File: src/rtl/param_cam.sv
// Parameterised content-addressable memory with indexed read/write/invalidate and
// lowest-index search. Define CAM_MULTI_HIT_EN to add the multi_hit_o output.
module param_cam #(
    parameter int DATA_WIDTH = 32,
    parameter int ADDR_WIDTH = 5,
    parameter int DEPTH      = 1 << ADDR_WIDTH
) (
    input  logic                  clk_i,
    input  logic                  rst_i,
    input  logic                  read_i,
    input  logic [ADDR_WIDTH-1:0] read_index_i,
    input  logic                  write_i,
    input  logic [ADDR_WIDTH-1:0] write_index_i,
    input  logic [DATA_WIDTH-1:0] write_data_i,
    input  logic                  inval_i,
    input  logic [ADDR_WIDTH-1:0] inval_index_i,
    input  logic                  search_i,
    input  logic [DATA_WIDTH-1:0] search_data_i,
    output logic                  read_valid_o,
    output logic [DATA_WIDTH-1:0] read_value_o,
    output logic                  search_valid_o,
    output logic [ADDR_WIDTH-1:0] search_index_o,
    output logic [ADDR_WIDTH:0]   count_o
`ifdef CAM_MULTI_HIT_EN
    ,
    output logic                  multi_hit_o
`endif
);

    localparam logic [ADDR_WIDTH:0] DEPTH_LIM = (ADDR_WIDTH + 1)'(DEPTH);

    logic [DEPTH-1:0]      valid_q;
    logic [DATA_WIDTH-1:0] data_q [DEPTH];

    logic                  write_ok;
    logic                  inval_ok;
    logic                  read_ok;
    logic                  write_new;
    logic                  inval_hit;
    logic                  read_hit;
    logic                  search_hit;
    logic [ADDR_WIDTH-1:0] search_idx;
`ifdef CAM_MULTI_HIT_EN
    logic                  search_multi;
`endif

    // Indices at or beyond DEPTH address no entry and are treated as no-ops.
    assign write_ok = write_i && ({1'b0, write_index_i} < DEPTH_LIM);
    assign inval_ok = inval_i && ({1'b0, inval_index_i} < DEPTH_LIM);
    assign read_ok  = {1'b0, read_index_i} < DEPTH_LIM;

    // A same-index write cancels the invalidate, so only a real valid->invalid
    // transition decrements the count.
    assign write_new = write_ok && !valid_q[write_index_i];
    assign inval_hit = inval_ok && valid_q[inval_index_i] &&
                       !(write_ok && (write_index_i == inval_index_i));
    assign read_hit  = read_i && read_ok && valid_q[read_index_i];

    // Scan from the top down so the last match recorded is the lowest index.
    always_comb begin
        search_hit = 1'b0;
        search_idx = '0;
`ifdef CAM_MULTI_HIT_EN
        search_multi = 1'b0;
`endif
        for (int i = DEPTH - 1; i >= 0; i--) begin
            if (valid_q[i] && (data_q[i] == search_data_i)) begin
`ifdef CAM_MULTI_HIT_EN
                if (search_hit) search_multi = 1'b1;
`endif
                search_hit = 1'b1;
                search_idx = ADDR_WIDTH'(i);
            end
        end
    end

    always_ff @(posedge clk_i or negedge rst_i) begin
        if (!rst_i) begin
            valid_q <= '0;
            for (int i = 0; i < DEPTH; i++) data_q[i] <= '0;
            count_o <= '0;
        end else begin
            if (inval_ok) valid_q[inval_index_i] <= 1'b0;
            // Write comes after invalidate so it wins on a shared index.
            if (write_ok) begin
                valid_q[write_index_i] <= 1'b1;
                data_q[write_index_i]  <= write_data_i;
            end
            count_o <= count_o + (ADDR_WIDTH + 1)'(write_new) - (ADDR_WIDTH + 1)'(inval_hit);
        end
    end

    always_ff @(posedge clk_i or negedge rst_i) begin
        if (!rst_i) begin
            read_valid_o   <= 1'b0;
            read_value_o   <= '0;
            search_valid_o <= 1'b0;
            search_index_o <= '0;
`ifdef CAM_MULTI_HIT_EN
            multi_hit_o    <= 1'b0;
`endif
        end else begin
            read_valid_o   <= read_hit;
            read_value_o   <= read_hit ? data_q[read_index_i] : '0;
            search_valid_o <= search_i && search_hit;
            search_index_o <= (search_i && search_hit) ? search_idx : '0;
`ifdef CAM_MULTI_HIT_EN
            multi_hit_o    <= search_i && search_multi;
`endif
        end
    end

endmodule

File: config.mk
export PLATFORM = asap7
export DESIGN_NAME = param_cam
export DESIGN_NICKNAME = d
export VERILOG_FILES = /design/src/rtl/param_cam.sv
export SDC_FILE = /design/constraint.sdc
export NUM_CORES = 2
export LEC_CHECK = 0
export BUFFER_PORTS_ARGS = -buffer_cell BUFx2_ASAP7_75t_R
export CAP_MARGIN = 5
export CORE_MARGIN = 1.5
export CORE_UTILIZATION = 65
export CORNER = BC
export DETAILED_ROUTE_END_ITERATION = 8
export PLACE_DENSITY = 0.84
export SYNTH_ARGS = -nofsm -noshare
export SYNTH_HDL_FRONTEND = slang
export SYNTH_SLANG_ARGS = --single-unit
File: constraint.sdc
# times in ps, capacitances in fF
create_clock -name clk_i -period 518 [get_ports clk_i]
set_input_delay 51.8 -clock clk_i [delete_from_list [all_inputs] [get_ports clk_i]]
set_output_delay 51.8 -clock clk_i [all_outputs]
set_load 1 [all_outputs]
# Word level (Yosys, flattened, before mapping)
# Cells that the tools add are included.
# word_totals
regBits	1101
inputBits	85
out_inout_bits	45
wordCells	213
# op_classes
addsub	2
magnitude_cmp	8
n_eq_ne	33
n_mux	84
bitwise_logic	5
reduce_logical	43
# ops
operator	count
$bwmux W1024	1
$eq A32 B32 Y1	32
$mux W32	6
$mux W5	33
$bmux W32 S5	1
$demux W32 S5	1
$logic_and A1 B1 Y1	41
$mux W1	37
$and A32 B32 Y32	1
$not A32 Y32	1
$or A32 B32 Y32	1
$lt A5 B6 Y1 const B	3
$bmux W1 S5	3
$ge A6 B6 Y1 const B	2
$not A5 Y6	2
$demux W1 S5	2
$ge A5 B1 Y1 const B	2
$add A6 B1 Y6	1
$lt A6 B1 Y1 const B	1
$sub A6 B1 Y6	1
$eq A5 B5 Y1	1
$logic_not A1 Y1	2

# Longest topological paths before layout
# depth
depth_word	36
depth_mapped	15
ltp_nobuf	15

# Worst setup path before layout
# Ideal clock, no wire load.
# synth_timing
path_kind	in2reg
from	in write_index_i[0]
to	reg count_o[4]
setup_time_ps	14.7
t_arrival_ps	341.0
required_time_ps	503.3
path_slack_ps	162.3
path_stages	15
n_path_buf	2
cell_sequence	BUFx2 > BUFx2 > NAND2x1 > OA211x2 > OA21x2 > OR4x1 > OR4x1 > XOR2x2 > NOR2x1 > INVx1 > FAx1 > INVx1 > AND4x1 > AO21x1 > XNOR2x2
# synth_between
elab_chain_cells	6
elab_cells_between_ends	10
cone_classes	add/sub (2); eq/ne (1); mux (2); reduce/logical (5)
# synth_lines
element	line	source
start: declaration	13	input logic [ADDR_WIDTH-1:0] write_index_i,
$bmux W1 S5	54	assign write_new = write_ok && !valid_q[write_index_i];
$mux W1 (implied by the code)	54	
$logic_not A1 Y1	54	
$logic_and A1 B1 Y1	54	
$add A6 B1 Y6	89	count_o <= count_o + (ADDR_WIDTH + 1)'(write_new) - (ADDR_WIDTH + 1)'(inval_hit);
$sub A6 B1 Y6 (*)	89	
end signal: assignment	89	
end: declaration	23	output logic [ADDR_WIDTH:0] count_o
# Every way passes the cells marked *; elsewhere a longest branch is shown, timed or not. The select of a mux whose other input is x is not followed.
# A chain may end at the register's enable or synchronous reset.

# Worst setup path in the final report
# layout_timing
from	reg data_q[327] (netlist bit)
to	reg search_index_o[0]
# layout_between
elab_chain_cells	26
elab_cells_between_ends	48
cone_classes	eq/ne (1); mux (45); reduce/logical (2)
# layout_lines
element	line	source
start: declaration	33	logic [DATA_WIDTH-1:0] data_q [DEPTH];
start signal: indexed assignment	87	data_q[write_index_i] <= write_data_i;
$eq A32 B32 Y1 (*)	67	if (valid_q[i] && (data_q[i] == search_data_i)) begin
$logic_and A1 B1 Y1 (*)	67	
$mux W1 (22 in series)	67	
$logic_and A1 B1 Y1	106	search_index_o <= (search_i && search_hit) ? search_idx : '0;
$mux W5 (*)	106	
end signal: assignment	106	
end: declaration	22	output logic [ADDR_WIDTH-1:0] search_index_o,
# Every way passes the cells marked *; elsewhere a longest branch is shown, timed or not.

==> flow_metrics.env <==
export IMPL_outcome="complete, but fails checks"
export IMPL_violations="max-slew violations"
export IMPL_clkSinkCount=1101
export IMPL_period_share=0.712
export IMPL_yosysMostFrequentCell="AO21x1"
export IMPL_track_usage=0.234
export IMPL_hold_depth=4
export IMPL_slew_violations=13
export IMPL_die_area_um2=1860
export IMPL_comb_power_share=0.355
export IMPL_p_sw_mw=4.26
export IMPL_nets=8504
export IMPL_cp_start_kind="register"
export IMPL_yosys_area_top_type="DFFASRHQNx1"
export IMPL_avgRoutedWirePerCell_um=4.31
export IMPL_clk_pin_slew_ps=18
export IMPL_yosys_warnings=1
export IMPL_area_growth_pct=5.61
export IMPL_fin_skew_ps=14.7
export IMPL_grt_overflow=0
export IMPL_r2r_end="search_index_o[0]"
export IMPL_std_cell_rows=148
export IMPL_critical_path_arrival_ps=444
export IMPL_pwr_share_seq=0.440
export IMPL_p_sw_frac=0.362
export IMPL_ant_nets=0
export IMPL_drt_iter0_drc=3804
export IMPL_drive_above_1_share=0.208
export IMPL_clk_path_buf_depth=3
export IMPL_synth_area_leaders="DFFASRHQNx1 40%, AO21x1 10%, NOR2x1 8.8%"
export IMPL_reg2reg_depth=12
export IMPL_synth_area_um2=1050
export IMPL_worstSetupPathType="register to register"
export IMPL_fmax_mhz=2710
export IMPL_whs_ps=6.40
export IMPL_drt_vias_per_instance=9.84
export IMPL_num_antenna_cells=0
export IMPL_core_area_um2=1600
export IMPL_grt_max_degree=137
export IMPL_finalHoldViolations=0
export IMPL_grt_pass1_vias=70691
export IMPL_slew_headroom=-0.0116
export IMPL_yosys_top_cells_count="1257 x AO21x1, 1101 x DFFASRHQNx1, 1055 x NOR2x1"
export IMPL_power_leakage_nw=568
export IMPL_synth_cell_type_count=39
export IMPL_synth_cells=7664
export IMPL_grt_pass1_wl_mm=51.0
export IMPL_synth_top_cell_area_share=0.398
export IMPL_tightestPinTransition_ps=324
export IMPL_critPathMaxFanout=4
export IMPL_cts_tree="done"
export IMPL_rsz0062_at_grt="no"
export IMPL_peakVddDrop_mv=4.77
export IMPL_die_h_um=43.2
export IMPL_min_path_type="input port to register"
export IMPL_final_cells=8836
export IMPL_yosys_most_used_dff="DFFASRHQNx1"
export IMPL_ys_seq_area_frac=0.398
export IMPL_timing_reg2reg_setup_slack_ps=149
export IMPL_reg2reg_from="data_q[327]"
export IMPL_holdPathEnd="search_index_o[4]"
export IMPL_drv_cap=0
export IMPL_initial_core_util=0.654
export IMPL_cts_root_buf="BUFx8"
export IMPL_required_ps=593
export IMPL_dpl_hpwl_mm=26.1
export IMPL_crit_start="data_q[327]"
export IMPL_place_gp_congestion=0.737
export IMPL_min_from="search_i"
export IMPL_cts_buffers=57
export IMPL_port_buffers=129
export IMPL_finalSetupViolCount=0
export IMPL_dp_cells=8725
export IMPL_dr_pass1_iters=5
export IMPL_intPower_mw=7.51
export IMPL_route_vias_total=86932
export IMPL_clock_power_share=0.206
export IMPL_syn_avg_cell_area_um2=0.137
export IMPL_drt_wl_total_mm=38.1
export IMPL_cellPowerDensity_nw_per_um2=10600
export IMPL_ys_ff_latch=1101
export IMPL_cts_htree_levels=2
export IMPL_period_needed_ps=369
export IMPL_drcViolationCount=0
export IMPL_clk_latency_ps=97
export IMPL_pin_count=130
export IMPL_async_flop_share=1.00
export IMPL_die_w_um=43.2
export IMPL_endpoint_kind="register"
export IMPL_setup_tns_ps=0
==> how the worst max path moves through the flow <==
stage                         to  slack, ps  cells after the start
3_3_place_gp   search_index_o[1]         91                     13
2_1_floorplan         count_o[4]        162                     15
5_1_grt               count_o[4]        143                     14
6_report       search_index_o[0]        149                     12
4_1_cts        search_index_o[0]        151                     12
3_5_place_dp   search_index_o[0]         90                     13
==> sequential cells by signal, summed over array words and instances, names as in the netlist <==
name and cells:
search_valid_o 1, read_value_o 32, count_o 6, read_valid_o 1, data_q 1024, valid_q 32, search_index_o 5
==> worst max-delay path: stages, from the launching register on <==
cell and delay (ps):
DFFASRHQNx1 53, XNOR2x2 29, OR4x1 29, OR5x1 28, OR4x1 27, OR5x1 43, NAND2x1 18, AO221x1 18
OA211x2 23, OA211x2 20, OA21x2 17, OA211x2 19, OA211x2 19
==> layer usage <==
layer	global-route usage	vias up	wire length, um
M7	0.00759	-	151
M6	0.00829	31	355
M5	0.0896	263	2590
M4	0.169	2097	9770
M3	0.430	12830	16600
M2	0.472	45106	8590
M1	-	26605	-
==> per-stage QoR <==
stage	power (mW)	util	instance area, um2	setup slack (ps)
2_1_floorplan	8.37	-	1100	162
3_3_place_gp	9.14	0.675	1080	90.8
3_5_place_dp	9.20	0.675	1080	90.4
4_1_cts	11.5	0.691	1110	151
5_1_grt	11.9	0.691	1110	143
6_report	11.8	0.691	1110	149
==> power by group through the flow <==
stage / Sequential, mW / Clock (mW) / Combinational [mW]
after CTS: 5.11 / 2.38 / 4.05
after global placement: 5.16 / 0 / 3.98
after global routing: 5.17 / 2.46 / 4.24
after detailed placement: 5.17 / 0 / 4.03
after floorplan: 4.88 / 0 / 3.49
final: 5.17 / 2.42 / 4.17
==> kinds of logic (layout without fill, tap and decap cells) <==
group,after synthesis,after routing,synth area share
simple gates,2375,2375,0.203
fa+ha+maj,1,1,0.000195
flops,1101,1101,0.398
compound gates,2367,2367,0.238
other cells,1,1101,0.0000417
buf+inv,1260,961,0.0749
xor+xnor,559,559,0.0857
==> final cells by class <==
| class | count | area [um2] |
|---|---|---|
| clock inverter | 34 | 4.33 |
| clock buffer | 72 | 20.4 |
| tie | 1101 | 48.2 |
| fill | 8002 | 495 |
| timing repair buffer | 307 | 29.6 |
| multi-input combinational | 5302 | 553 |
| inverter | 548 | 24.1 |
| sequential | 1101 | 417 |
| tap | 371 | 10.8 |
==> cells in the final DEF (no fill, tap or decap), types with 11 or more instances in the layout <==
cell type	synthesis	routed
AOI22x1	14	14
OAI21x1	99	99
XOR2x2	72	72
OA21x2	66	66
AND4x1	35	35
AND3x1	130	130
OA211x2	501	501
OR2x2	17	17
OA22x2	11	11
OR4x1	175	175
AO221x1	105	105
XNOR2x1	20	20
DFFASRHQNx1	1101	1101
TIEHIx1	1	1101
NOR2x1	1055	1055
XNOR2x2	467	467
OAI22x1	109	109
OR5x1	66	66
BUFx2	634	132
OR3x1	232	232
AND2x2	183	183
BUFx3	46	98
AO222x2	14	14
AO22x1	162	162
BUFx6f	18	75
BUFx16f	0	52
NAND2x1	469	469
AOI21x1	15	15
INVx1	544	541
BUFx8	0	12
AO21x1	1257	1257
==> repair_timing <==
action / CTS / global route
hold buffers: 5 / 0
gates resized for setup: 0 / 0
setup buffers: 0 / 0
hold endpoints to repair: 47 / 0
setup endpoints to repair: 0 / 0
Note: power is estimated with default switching activity, not from simulation.
